## config.mk

```make
export PLATFORM = asap7
export DESIGN_NAME = matrix_storage_writer
export DESIGN_NICKNAME = d
export VERILOG_FILES = /design/src/rtl/matrix_storage_writer.sv
export SDC_FILE = /design/constraint.sdc
export NUM_CORES = 1
export LEC_CHECK = 0
export ABC_AREA = 1
export BUFFER_PORTS_ARGS = -buffer_cell BUFx2_ASAP7_75t_R
export CAP_MARGIN = 20
export CORE_MARGIN = 2.5
export CORE_UTILIZATION = 48
export CORNER = TC
export CTS_BUF_LIST = BUFx4_ASAP7_75t_R BUFx8_ASAP7_75t_R
export DETAILED_ROUTE_END_ITERATION = 10
export PLACE_DENSITY = 0.68
export SYNTH_ARGS = -nofsm -noshare
export SYNTH_HDL_FRONTEND = slang
export SYNTH_SLANG_ARGS = --single-unit
```

## constraint.sdc

```tcl
# times in ps, capacitances in fF
create_clock -name clk -period 1800 [get_ports clk]
set_input_delay 90 -clock clk [delete_from_list [all_inputs] [get_ports clk]]
set_output_delay 90 -clock clk [all_outputs]
set_load 10 [all_outputs]
```

## src/rtl/matrix_storage_writer.sv

```systemverilog
// Responder for the matrix-storage write interface: header words, then row-major element stream into BRAM.
// Optional feature macro WRITER_CHECKSUM_EN adds a running-XOR checksum written to base+3 after the last element.
module matrix_storage_writer #(
  parameter int SLOT_WORDS = 1152,
  parameter int ADDR_W     = 14,
  parameter int MAX_ROWS   = 32,
  parameter int MAX_COLS   = 32
) (
  input  logic              clk,
  input  logic              rst_n,
  input  logic              write_request,
  output logic              write_ready,
  input  logic [2:0]        matrix_id,
  input  logic [7:0]        actual_rows,
  input  logic [7:0]        actual_cols,
  input  logic [7:0]        matrix_name [0:7],
  input  logic [31:0]       data_in,
  input  logic              data_valid,
  output logic              writer_ready,
  output logic              write_done,
  output logic              error,
  output logic              bram_wr_en,
  output logic [ADDR_W-1:0] bram_wr_addr,
  output logic [31:0]       bram_wr_data
);

  localparam int HDR_WORDS = 4;

`ifdef WRITER_CHECKSUM_EN
  typedef enum logic [2:0] {IDLE, HDR0, HDR1, HDR2, HDR3, STREAM, CKSUM, DONE} state_t;
`else
  typedef enum logic [2:0] {IDLE, HDR0, HDR1, HDR2, HDR3, STREAM, DONE} state_t;
`endif

  state_t state_q, state_d;

  logic [7:0]        rows_q, cols_q;
  logic [7:0]        name_q [0:7];
  logic [ADDR_W-1:0] base_q;
  logic [15:0]       total_q, count_q;
  logic              error_q;
`ifdef WRITER_CHECKSUM_EN
  logic [31:0]       cksum_q;
`endif

  logic accept, bad_dims, stream_fire, last_word;

  assign write_ready  = (state_q == IDLE) || (state_q == DONE);
  assign writer_ready = (state_q == STREAM);
  assign write_done   = (state_q == DONE);
  assign error        = error_q;

  assign accept      = write_request && write_ready;
  assign bad_dims    = (actual_rows == 8'd0) || (actual_cols == 8'd0) ||
                       (int'(actual_rows) > MAX_ROWS) || (int'(actual_cols) > MAX_COLS);
  assign stream_fire = (state_q == STREAM) && data_valid;
  assign last_word   = stream_fire && (count_q == total_q - 16'd1);

  // Slot base and element total are registered products so no multiply sits on the stream path.
  always_ff @(posedge clk or negedge rst_n) begin
    if (!rst_n) begin
      state_q <= IDLE;
      rows_q  <= '0;
      cols_q  <= '0;
      for (int i = 0; i < 8; i++) name_q[i] <= '0;
      base_q  <= '0;
      total_q <= '0;
      count_q <= '0;
      error_q <= 1'b0;
`ifdef WRITER_CHECKSUM_EN
      cksum_q <= '0;
`endif
    end else begin
      state_q <= state_d;
      error_q <= accept && bad_dims;
      if (accept && !bad_dims) begin
        rows_q  <= actual_rows;
        cols_q  <= actual_cols;
        for (int i = 0; i < 8; i++) name_q[i] <= matrix_name[i];
        base_q  <= ADDR_W'(matrix_id) * ADDR_W'(SLOT_WORDS);
        total_q <= 16'(actual_rows) * 16'(actual_cols);
        count_q <= '0;
`ifdef WRITER_CHECKSUM_EN
        cksum_q <= '0;
`endif
      end else if (stream_fire) begin
        count_q <= count_q + 16'd1;
`ifdef WRITER_CHECKSUM_EN
        cksum_q <= cksum_q ^ data_in;
`endif
      end
    end
  end

  always_comb begin
    state_d      = state_q;
    bram_wr_en   = 1'b0;
    bram_wr_addr = '0;
    bram_wr_data = '0;
    case (state_q)
      IDLE, DONE: begin
        if (write_request) state_d = bad_dims ? IDLE : HDR0;
      end
      HDR0: begin
        bram_wr_en   = 1'b1;
        bram_wr_addr = base_q;
        bram_wr_data = {rows_q, cols_q, 16'h0000};
        state_d      = HDR1;
      end
      HDR1: begin
        bram_wr_en   = 1'b1;
        bram_wr_addr = base_q + ADDR_W'(1);
        bram_wr_data = {name_q[0], name_q[1], name_q[2], name_q[3]};
        state_d      = HDR2;
      end
      HDR2: begin
        bram_wr_en   = 1'b1;
        bram_wr_addr = base_q + ADDR_W'(2);
        bram_wr_data = {name_q[4], name_q[5], name_q[6], name_q[7]};
        state_d      = HDR3;
      end
      HDR3: begin
        bram_wr_en   = 1'b1;
        bram_wr_addr = base_q + ADDR_W'(3);
        bram_wr_data = 32'h0;
        state_d      = STREAM;
      end
      STREAM: begin
        if (data_valid) begin
          bram_wr_en   = 1'b1;
          bram_wr_addr = base_q + ADDR_W'(HDR_WORDS) + ADDR_W'(count_q);
          bram_wr_data = data_in;
        end
`ifdef WRITER_CHECKSUM_EN
        if (last_word) state_d = CKSUM;
`else
        if (last_word) state_d = DONE;
`endif
      end
`ifdef WRITER_CHECKSUM_EN
      CKSUM: begin
        bram_wr_en   = 1'b1;
        bram_wr_addr = base_q + ADDR_W'(3);
        bram_wr_data = cksum_q;
        state_d      = DONE;
      end
`endif
      default: state_d = IDLE;
    endcase
  end

endmodule

```

Word-level counts from Yosys, hierarchy flattened --
Index checks and enable logic that the tools add are counted. W data, S select, Z words.
Cells by class: add/sub/neg operators 7, multipliers 2, magnitude comparators 2, equal/unequal tests 9, mux-type cells 12, reduce and logical (&&, ||, !) cells 17
Operators by type and width (count):
- $pmux W32 S4 | 1
- $pmux W14 S5 | 1
- $mux W16 | 2
- $mux W32 | 1
- $add A14 B2 Y14 const B | 2
- $pmux W3 S6 | 1
- $add A16 B1 Y16 const B | 1
- $eq A16 B16 Y1 | 1
- $gt A8 B6 Y1 const B | 2
- $logic_not A8 Y1 | 2
- $mul A8 B8 Y16 | 1
- $sub A16 B1 Y16 const B | 1
- $add A14 B1 Y14 const B | 1
- $add A14 B14 Y14 | 1
- $add A14 B3 Y14 const B | 1
- $mux W14 | 1
- $eq A3 B3 Y1 const B | 3
- $mul A3 B4 Y7 const B | 1
- $eq A3 B2 Y1 const B | 2
- $mux W3 | 2
- $logic_and A1 B1 Y1 | 5
- $logic_or A1 B1 Y1 | 4
- $reduce_or A4 Y1 | 1
- $eq A3 B1 Y1 const B | 1
- 9 further kinds | 10
Storage, ports and cells: flip-flop bits (word level) 123, output and inout port bits 51, word-level logic and storage cells 64

Longest topological paths before layout --
Gate-level depths: netlist of the first run.
word-level depth 7, depth in mapped cells 20, mapped depth without buffers 19

Worst setup path after synthesis of the first run --
No wires, ideal clock.
path kind input to register, start point in actual_cols[2], end point reg total_q[14], library setup time 22.1 ps, data arrival time 627.0 ps, setup slack 1150.9 ps, stages on the path 20, path buffers 1, cells stage by stage BUFx2 AND2x2 FAx1 INVx1 FAx1 INVx1 FAx1 INVx1 FAx1 OR2x2 INVx1 AOI21x1 AND2x2 AO21x1 INVx1 AOI21x1 OA21x2 OR3x1 AO21x1 NAND2x1
Between the ends: word-level cells in the longest chain between the ends 6
RTL lines:
- start, declared | line 15 | input logic [7:0] actual_cols,
- branches (longest 6 deep; another with $mul A8 B8 Y16)
- end signal, assigned | line 81 | total_q <= 16'(actual_rows) * 16'(actual_cols);
- end, declared | line 40 | logic [15:0] total_q, count_q;
Parallel ways; which one is timed is not known. A chain may end at the register's enable or synchronous reset.

Final worst setup path of the first run --
start point reg count_q[3], end point out bram_wr_addr[13]
Between the ends: word-level cells in the longest chain between the ends 3
RTL lines:
- start, declared | line 40
- start signal, assigned | line 87 | count_q <= count_q + 16'd1;
- $add A14 B14 Y14 | line 131 | bram_wr_addr = base_q + ADDR_W'(HDR_WORDS) + ADDR_W'(count_q);
- $mux W14 | line 129 | if (data_valid) begin
- $pmux W14 S5 | line 100 | case (state_q)
- end, declared | line 23 | output logic [ADDR_W-1:0] bram_wr_addr,
Every way passes these cells.

==> run summary, run 1 <==
========================================================================================
Outcome                                                                        completed
Final worst-path cycle share                                                       35.4%
Max capacitance violation total                                                        0
Pwr Total                                                                         233 µW
TritonCTS clock tree                                                                done
NumNets Final                                                                       1489
Number of CTS-inserted buffers                                                        17
Power density over the cells                                                 1510 mW/mm²
Arrival time of data at the critical path endpoint                                547 ps
Relative slew slack                                                                25.0%
Diode insertion count for antenna repair                                               0
RSZ-0062 raised after global routing                                               false
Area enclosed by the die boundary                                                469 µm²
All-layer global routing usage                                                     7.96%
Gate count after technology mapping                                                 1084
Clk_skew                                                                         6.99 ps
Number of nets with antenna violations after routing                                   0
Internal Dissipation                                                              133 µW
Standard-cell rows                                                                    60
Layout cell share with drive strength beyond 1                                     28.8%
CP Class                                                                      reg -> out
Maximum root-to-sink buffer count                                                      2
Nature of the critical path endpoint                                        primary output
Top library cells by usage in the layout, fill and taps aside               INVx1, BUFx2, AO21x1, DFFASRHQNx1, TIEHIx1
Path class of the lowest-slack min-delay path                                in -> async
Length in cells of the worst reg-to-reg path                                           8
Proportion of synthesized flip-flops having asynchronous set or reset               100%
Global-route wire length before repair                                           4810 µm
Detail Placement HPWL                                                            2410 µm
Die outline height                                                               21.7 µm
Static power due to leakage                                                       119 nW
Fraction of the yosys area taken by sequential cells                               33.9%
Final count of hold timing violations                                                  0
Area added between synthesis and finish                                            16.3%
Standard cell area after detailed placement                                      150 µm²
Worst Setup Slack post-DPL                                                       1109 ps
Cells resized by post-CTS repair                                                       0
Pin count of the biggest net entering global routing                                  78
Clock network latency to the later pin of the worst-skew pair                      81 ps
WP buf/inv                                                                             3
Slew of the pin with the lowest slew margin                                       240 ps
Placeable core area                                                              269 µm²
Largest stage delay on the critical path                                           80 ps
Routed via count                                                                    9942
Number of hold buffers added after CTS                                                 0
Max-slew violation count                                                               0
Crit path depth                                                                       17
GRT overflow                                                                           0
Clock power frac                                                                   32.1%
Startpoint type of the worst setup path                                         register
Vias/cell                                                                           6.78
Final Worst Setup Slack                                                          1163 ps
Mapped Area                                                                      133 µm²
Sequential Power Share                                                             21.8%
Most used flip-flop cell after synthesis                                     DFFASRHQNx1
Slowest-stage cell, CP                                                       DFFASRHQNx1
Post-CTS setup buffer count                                                            0
Final wirelength                                                                 3120 µm
DRC violation total after the first TritonRoute iteration                            299
Final Setup Violations                                                                 0
Core utilization of the finished layout                                            57.7%
Family with the most delay on the worst path                                simple AND/OR/NAND/NOR gates
Total of flip-flops plus latches after synthesis                                     119
# port buffers                                                                       169
H-Tree Depth                                                                           4
Weighted congestion reported at the end of routability-driven placement            0.557
Required time at the worst-slack endpoint                                        1710 ps
Die width                                                                        21.7 µm
Clk root buf                                                                       BUFx4
Most common cell after layout, fill and taps aside                                 INVx1
Post-layout instance area                                                        155 µm²
Synth Warn #                                                                           1
Clk sink count                                                                       119
Clock transition at the registers of the reported paths                            18 ps
Vias in the first global route                                                      8949
Effective utilization at floorplan                                                 49.6%
Mean instance size in the synthesized netlist                                  0.123 µm²
Number of top-level design ports                                                     170
Peak supply drop                                                                 1.01 mV
Switching power summed over all nets                                             99.8 µW
Drc violations                                                                         0
Proportion of total power due to net switching                                     42.8%
Portion of total power attributed to combinational logic                           46.1%
Per-cell routed wire length                                                      2.12 µm
Fmax                                                                            1.57 GHz
Unique cell type count in the Yosys netlist                                           37
Number of search-and-repair iterations in the first detailed-routing pass              5
Crit path max fanout                                                                   4
Critical-path cell list                                                     NOR2x1, AND3x1, AND2x2, FAx1, INVx1, AND2x2, INVx1, NAND2x1, AO21x1, AND2x2, AO21x1, OA21x2, OAI21x1, OA21x2, AOI21x1, OA21x2, BUFx2
Min Tclk post-route                                                               637 ps
Setup total negative slack                                                          0 ps
========================================================================================
cell type report:
cell class / instances / area [µm²]
clock buffers: 18 / 3.00
clock inverters: 14 / 1.90
fillers: 1549 / 114
inverters: 224 / 9.86
multi-input cells: 679 / 73.6
flip-flops and latches: 119 / 45.1
well taps: 120 / 3.50
tie cells: 119 / 5.21
repair buffers: 173 / 12.7
worst paths after layout:
kind | to | slack, ps | startpoint
min in group clk | name_q[6] | 40 | matrix_name[6]
worst min register to register | cols_q[7] | 68 | cols_q[7]
worst max register to register | total_q[12] | 1277 | state_q[2]
worst max-delay path | bram_wr_addr[13] | 1163 | count_q[3]
worst min-delay path | name_q[35] | 19 | rst_n
max in group asynchronous | name_q[31] | 1579 | rst_n
power by group through the flow:
stage	clock network [mW]	registers [mW]	logic (mW)
final	0.0750	0.0507	0.108
after global routing	0.0782	0.0509	0.113
after CTS	0.0754	0.0507	0.108
after detailed placement	0	0.0520	0.108
after global placement	0	0.0520	0.108
after floorplan	0	0.0516	0.0925
worst reg2reg max path, delay by kind of cell, from the launching register on:
kind	cells	stage delay [ps]
flops	1	128
buf+inv	3	234
compound gates	3	110
simple gates	2	43
metal layers:
| metal | routed length [µm] | GRT usage, % |
|---|---|---|
| M2 | 1150 | 17.6 |
| M3 | 1420 | 15.1 |
| M4 | 359 | 3.66 |
| M5 | 190 | 2.81 |
| M6 | 0 | 0 |
| M7 | 0 | 0 |
metrics by stage:
| step | hold slack [ps] | cells |
|---|---|---|
| 3_3_place_gp | 68.3 | 1434 |
| 4_1_cts | 27.5 | 1466 |
| 2_1_floorplan | 66.4 | 1202 |
| 6_report | 18.5 | 1466 |
| 5_1_grt | 19.5 | 1466 |
| 3_5_place_dp | 68.2 | 1434 |
cell families (layout without fill, tap and decap cells):
| group | after synthesis | after routing | share of synthesized area [%] |
|---|---|---|---|
| buf+inv | 285 | 429 | 10.8 |
| fa+ha+maj | 37 | 37 | 5.67 |
| simple gates | 352 | 352 | 24.9 |
| other cells | 1 | 119 | 0.0329 |
| flops | 119 | 119 | 33.9 |
| xor+xnor | 53 | 53 | 6.38 |
| compound gates | 237 | 237 | 18.3 |
registers in the layout, indices dropped and copies added (netlist names):
register  cells
cols_q        8
name_q       64
error         1
count_q      16
base_q        3
total_q      16
rows_q        8
state_q       3
cell usage after synthesis (2+ instances only):
| master | count | share of area, % |
|---|---|---|
| NOR3x1 | 5 | 0.60 |
| INVx1 | 221 | 7.3 |
| XOR2x2 | 48 | 5.8 |
| OA21x2 | 13 | 1.0 |
| INVx2 | 2 | 0.088 |
| OR3x1 | 7 | 0.46 |
| AND2x2 | 82 | 5.4 |
| AOI21x1 | 16 | 1.4 |
| FAx1 | 37 | 5.7 |
| AND3x1 | 98 | 6.4 |
| AND3x2 | 2 | 0.15 |
| NOR2x2 | 6 | 0.66 |
| NAND2x2 | 7 | 0.77 |
| AO32x1 | 39 | 3.4 |
| AO21x1 | 130 | 8.5 |
| XNOR2x2 | 5 | 0.60 |
| OA211x2 | 7 | 0.61 |
| AND5x1 | 2 | 0.18 |
| NOR2x1 | 58 | 3.8 |
| NAND3x1 | 10 | 1.2 |
| DFFASRHQNx1 | 119 | 34 |
| OR2x2 | 6 | 0.39 |
| OAI21x1 | 11 | 0.96 |
| NAND2x1 | 65 | 4.3 |
| AO221x1 | 16 | 1.8 |
| BUFx2 | 59 | 3.2 |
| AO22x1 | 3 | 0.30 |
Power figures use the tool's default switching activity.
==> run 2, diff against run 1 <==
ABC_AREA = 0   (was 1)
PLACE_DENSITY = 0.71   (was 0.68)
clock period = 516 ps   (was 1800 ps; I/O delays follow)
==> run 2 against run 1 <==
  * Area after synthesis is 2.1% lower
  * Critical path depth shrank 5
  * Sequential cell count did not move
==> run summary, run 2 <==
========================================================================================
Per-cell routed wire length                                                      1.97 µm
Number of instances in the placed design                                            1392
Placeable core area                                                              266 µm²
Required time at the worst-slack endpoint                                         490 ps
Post-synthesis share of cell area spent on and, or, nand and nor gates             22.4%
Non-Filler Instances                                                                1614
Proportion of synthesized flip-flops having asynchronous set or reset               100%
Max FFs per register                                                                  64
Tightest hold margin                                                             3.41 ps
Layout cell share with drive strength beyond 1                                     50.3%
# port buffers                                                                       169
Switching power summed over all nets                                              776 µW
Global-route wire length before repair                                           4940 µm
Area added between synthesis and finish                                            33.5%
Nature of the critical path endpoint                                        primary output
Pwr Total                                                                        1.79 mW
Clk root buf                                                                       BUFx4
Pin count of the biggest net entering global routing                                  73
Worst Setup Slack post-DPL                                                      -77.8 ps
Largest registers                                                           name_q (64), count_q (16), total_q (16)
Fillers                                                                             1342
Static power due to leakage                                                       141 nW
Worst path most repeated cell                                                      MAJx2
Critical-path cell list                                                     OR4x1, OR2x2, INVx2, FAx1, MAJx2, MAJx2, MAJx2, MAJx2, XOR2x2, AND3x1, AO21x1, BUFx6f
Maximum root-to-sink buffer count                                                      2
Reg2reg end                                                                    name_q[5]
Slowest-stage cell, CP                                                       DFFASRHQNx1
Most frequent cell after synthesis                                                AND2x2
Mean instance size in the synthesized netlist                                  0.134 µm²
Clk sink count                                                                       119
DRC violation total after the first TritonRoute iteration                            305
Share of the synthesized area in the top cell type                                 34.6%
Register-to-register setup slack                                                   98 ps
Die outline height                                                               21.5 µm
Proportion of total power due to net switching                                     43.2%
Portion of total power attributed to combinational logic                           60.8%
Path class of the lowest-slack min-delay path                                  in -> reg
R2r startpoint                                                                state_q[2]
Routed M3 length                                                                 1540 µm
Most frequent cells after synthesis                                         AND2x2, AO21x1, DFFASRHQNx1
All-layer global routing usage                                                     8.14%
Fmax                                                                            1.95 GHz
Most common cell after layout, fill and taps aside                                 BUFx2
Max capacitance violation total                                                        0
Final worst-path cycle share                                                       99.2%
Fraction of synthesized cell area in xor and xnor cells                            9.27%
Length in cells of the worst reg-to-reg path                                           8
Drc violations                                                                         0
Routed via count                                                                   10600
Unique cell type count in the Yosys netlist                                           39
End point of the worst hold path                                              name_q[35]
Clock network latency to the later pin of the worst-skew pair                      78 ps
Max-slew violation count                                                               0
Arrival time of data at the critical path endpoint                                486 ps
Internal Dissipation                                                             1.02 mW
Die width                                                                        21.5 µm
Power density over the cells                                                10300 mW/mm²
Clk_skew                                                                         5.22 ps
Number of top-level design ports                                                     170
Vias in the first global route                                                      9687
Post-layout instance area                                                        174 µm²
Mapped Area                                                                      130 µm²
Startpoint of the tightest hold check path                                  matrix_name[35]
Synth Warn #                                                                           1
Final count of hold timing violations                                                  0
Slew of the pin with the lowest slew margin                                       231 ps
NumNets Final                                                                       1637
Vias/cell                                                                           6.54
Total of flip-flops plus latches after synthesis                                     119
Standard cell area after detailed placement                                      155 µm²
Peak supply drop                                                                 6.28 mV
Gate count after technology mapping                                                  969
Setup total negative slack                                                          0 ps
Final Setup Violations                                                                 0
Dominant combinational cell family by area after synthesis                  simple AND/OR/NAND/NOR gates
Diode insertion count for antenna repair                                               0
Biggest area contributors in the synthesized netlist                        DFFASRHQNx1, AND2x2, AO21x1
Post-synth top area cell                                                     DFFASRHQNx1
Weighted congestion reported at the end of routability-driven placement            0.531
GRT overflow                                                                           0
Standard-cell rows                                                                    60
Most used flip-flop cell after synthesis                                     DFFASRHQNx1
Clock power frac                                                                   14.1%
Detail Placement HPWL                                                            2370 µm
Number of nets with antenna violations after routing                                   0
RSZ-0062 raised after global routing                                                true
Startpoint type of the worst setup path                                         register
Largest register by flop count                                                    name_q
Final Worst Setup Slack                                                          4.28 ps
DRT M2 WL                                                                        1180 µm
Final wirelength                                                                 3180 µm
H-Tree Depth                                                                           4
Crit path max fanout                                                                   2
Sequential Power Share                                                             25.1%
Effective utilization at floorplan                                                 49.0%
Number of search-and-repair iterations in the first detailed-routing pass              4
Clock transition at the registers of the reported paths                            17 ps
Outcome                                                                        completed
CP Class                                                                      reg -> out
Min Tclk post-route                                                               512 ps
Largest stage delay on the critical path                                           63 ps
Area enclosed by the die boundary                                                461 µm²
Core utilization of the finished layout                                            65.4%
Number of CTS-inserted buffers                                                        17
Post-synthesis adder-cell area fraction                                            7.71%
Fraction of the yosys area taken by sequential cells                               34.6%
Worst hold path stage count                                                            4
Relative slew slack                                                                27.8%
Wire length on M4                                                                 318 µm
Top library cells by usage in the layout, fill and taps aside               BUFx2, AO21x1, DFFASRHQNx1, TIEHIx1, AND2x2
Share of the synthesized area in compound gates (AO/OA/AOI/OAI)                    18.6%
TritonCTS clock tree                                                                done
========================================================================================
run 2: changes by cell type after synthesis, moves of 21 or more:
cell     previous run  this run
INVx1             221       107
AND3x1             98        38
AND2x2             82       129
XNOR2x2             5        45
NAND2x1            65        26
XOR2x2             48        27
run 2: cell type report:
| cell class | instances | area (µm²) | share of cell area, % |
|---|---|---|---|
| tap | 120 | 3.50 | 2.01 |
| multi-input combinational | 675 | 76.4 | 43.9 |
| clock buffer | 19 | 3.18 | 1.83 |
| tie | 119 | 5.21 | 2.99 |
| inverter | 107 | 4.69 | 2.70 |
| clock inverter | 13 | 1.40 | 0.805 |
| timing repair buffer | 442 | 34.5 | 19.8 |
| sequential | 119 | 45.1 | 25.9 |
run 2: repair_timing:
item	4_1_cts	5_1_grt
hold buffers	154	26
pin swaps	3	30
cloned	0	0
endpoints found under the hold margin	124	27
setup endpoints to repair	3	9
setup buffers	3	11
resized for setup	7	16
run 2: logic make-up (layout without fill, tap and decap cells):
group / Yosys count / in the layout
and+or+nand+nor: 322 / 322
AOI/OAI and AO/OA: 222 / 222
buffers and inverters: 174 / 581
DFF: 119 / 119
xor gates and xnor gates: 75 / 75
adders and majority gates: 56 / 56
other: 1 / 119
run 2: per-layer routing:
layer | track usage (%) | share of wire [%]
M3 | 16.2 | 48
M6 | 0 | 0
M7 | 0 | 0
M4 | 2.48 | 10
M5 | 2.56 | 4.5
M2 | 18.4 | 37
run 2: critical path, delay by kind of cell, from the launching register on:
kind,cells,cell delay (ps)
flip-flops,1,63
buffers and inverters,2,34
AO/OA/AOI/OAI,1,19
AND/OR/NAND/NOR,3,98
adder cells (fa/ha/maj),5,153
XOR/XNOR,1,37
run 2: power groups by stage:
stage | Sequential, mW | Clock, mW | Combinational (mW)
2_1_floorplan | 0.442 | 0 | 0.869
3_3_place_gp | 0.453 | 0 | 1.03
3_5_place_dp | 0.454 | 0 | 1.04
4_1_cts | 0.449 | 0.256 | 1.08
5_1_grt | 0.455 | 0.265 | 1.14
6_report | 0.450 | 0.254 | 1.09
run 2: worst max-delay path by stage:
stage,cells after the start,from,slack (ps),endpoint
after floorplan,16,actual_rows[2],-73,total_q[14]
after global placement,19,actual_cols[3],-69,total_q[15]
after detailed placement,19,actual_cols[3],-78,total_q[15]
after CTS,19,actual_cols[3],0.2,total_q[15]
after global routing,12,count_q[5],-13,bram_wr_addr[12]
final,12,count_q[5],4,bram_wr_addr[12]
==> run 3, diff against run 2 <==
ABC_AREA = 1   (was 0)
==> run 3 against run 2 <==
  * Setup slack hardly changed
  * Maximum frequency hardly changed
  * Critical endpoint is now bram_wr_addr[13]
  * Sequential share of layout area is 0.28 points higher
==> run summary, run 3 (synthesis gave the netlist of run 1 again) <==
========================================================================================
Clk root buf                                                                       BUFx4
Vias/cell                                                                           6.44
Vias in the first global route                                                     10100
Setup total negative slack                                                          0 ps
Outcome                                                                        completed
Wire length on M4                                                                 360 µm
Worst Setup Slack post-DPL                                                      -54.2 ps
Number of CTS-inserted buffers                                                        17
GRT overflow                                                                           0
Critical-path cell list                                                     NOR2x1, AND3x2, AND2x4, FAx1, INVx1, AND2x2, INVx2, NAND2x1, AO21x1, AND2x2, AO21x1, OA21x2, OAI21x1, OA21x2, AOI21x1, OA21x2, BUFx6f
Area enclosed by the die boundary                                                469 µm²
Global-route wire length before repair                                           5020 µm
Crit path max fanout                                                                   3
Peak supply drop                                                                 4.42 mV
TritonCTS clock tree                                                                done
Slew of the pin with the lowest slew margin                                       276 ps
Power density over the cells                                                 5120 mW/mm²
Final Worst Setup Slack                                                          4.33 ps
Core utilization of the finished layout                                            64.1%
Maximum root-to-sink buffer count                                                      2
Number of search-and-repair iterations in the first detailed-routing pass              4
Final wirelength                                                                 3180 µm
CP Class                                                                      reg -> out
Clock network latency to the later pin of the worst-skew pair                      78 ps
Placeable core area                                                              269 µm²
Fillers                                                                             1479
Clk sink count                                                                       119
Detail Placement HPWL                                                            2390 µm
All-layer global routing usage                                                     8.23%
Fmax                                                                            1.95 GHz
RSZ-0062 raised after global routing                                                true
Number of nets with antenna violations after routing                                   0
# port buffers                                                                       169
Area added between synthesis and finish                                            29.3%
Startpoint type of the worst setup path                                         register
Weighted congestion reported at the end of routability-driven placement            0.555
Worst path most repeated cell                                                     OA21x2
Min Tclk post-route                                                               512 ps
Pin count of the biggest net entering global routing                                  93
Nature of the critical path endpoint                                        primary output
Most common cell after layout, fill and taps aside                                 BUFx2
Slowest-stage cell, CP                                                       DFFASRHQNx1
Largest register by flop count                                                    name_q
Max capacitance violation total                                                        0
DRT M2 WL                                                                        1120 µm
Largest registers                                                           name_q (64), count_q (16), total_q (16)
NumNets Final                                                                       1704
Final worst-path cycle share                                                       99.2%
Required time at the worst-slack endpoint                                         490 ps
Static power due to leakage                                                       140 nW
Max-slew violation count                                                               0
Final Setup Violations                                                                 0
Drc violations                                                                         0
Clock transition at the registers of the reported paths                            16 ps
Largest stage delay on the critical path                                           65 ps
Final count of hold timing violations                                                  0
Relative slew slack                                                                13.8%
Area taken by multi-input logic gates                                           73.9 µm²
Path class of the lowest-slack min-delay path                                in -> async
Die outline height                                                               21.7 µm
Standard-cell rows                                                                    60
Standard cell area after detailed placement                                      156 µm²
Number of top-level design ports                                                     170
Per-cell routed wire length                                                      1.89 µm
Routed M3 length                                                                 1470 µm
Sequential cell area                                                            45.1 µm²
H-Tree Depth                                                                           4
Tightest hold margin                                                           0.0486 ps
DRC violation total after the first TritonRoute iteration                            363
Max FFs per register                                                                  64
Die width                                                                        21.7 µm
Top library cells by usage in the layout, fill and taps aside               BUFx2, INVx1, AO21x1, DFFASRHQNx1, TIEHIx1
Non-Filler Instances                                                                1680
Post-layout instance area                                                        172 µm²
Routed via count                                                                   10800
Number of instances in the placed design                                            1500
Clk_skew                                                                         5.14 ps
Layout cell share with drive strength beyond 1                                     38.9%
Arrival time of data at the critical path endpoint                                486 ps
Diode insertion count for antenna repair                                               0
Effective utilization at floorplan                                                 49.6%
Pwr Total                                                                         881 µW
========================================================================================
run 3: what timing repair did:
| item | CTS | global route |
|---|---|---|
| setup buffers | 8 | 2 |
| pin swaps | 3 | 2 |
| resized for setup | 7 | 4 |
| endpoints found under the setup margin | 3 | 3 |
| hold buffers | 139 | 0 |
| endpoints found under the hold margin | 134 | 0 |
run 3: cell type report:
cell class	instances	share of cell area (%)
multi-input combinational	679	43.0
sequential	119	26.2
timing repair buffer	388	17.4
inverter	224	5.76
tie	119	3.02
tap	120	2.03
clock buffer	18	1.79
clock inverter	13	0.822
run 3: where the power goes:
group	internal [mW]	switching (mW)
registers	0.170	0.00491
clock network	0.127	0.122
logic	0.233	0.224
total	0.529	0.351
run 3: worst max-delay path: cells and delay by family, from the launching register on:
| family | cells | cell delay, ps |
|---|---|---|
| adder cells (fa/ha/maj) | 1 | 16 |
| AO/OA/AOI/OAI | 7 | 143 |
| flip-flops | 1 | 65 |
| AND/OR/NAND/NOR | 6 | 136 |
| buffers and inverters | 3 | 46 |
run 3: layer usage:
metal | track usage [%] | vias to the layer above | share of wire, %
M7 | 0 | - | 0
M6 | 0 | 0 | 0
M5 | 3.15 | 0 | 7.0
M4 | 3.19 | 148 | 11
M3 | 16.1 | 672 | 46
M2 | 17.9 | 5795 | 35
M1 | - | 4200 | -
run 3: final timing paths:
kind / startpoint / endpoint / slack [ps] / cells past startpoint
worst max-delay path: count_q[2] / bram_wr_addr[13] / 4 / 17
worst min-delay path: rst_n / name_q[10] / 0.05 / 3
worst max register to register: state_q[1] / total_q[0] / 20 / 7
worst min register to register: rows_q[6] / rows_q[6] / 68 / 2
max in group asynchronous: rst_n / total_q[15] / 392 / 4
min in group clk: write_request / state_q[0] / 11 / 5
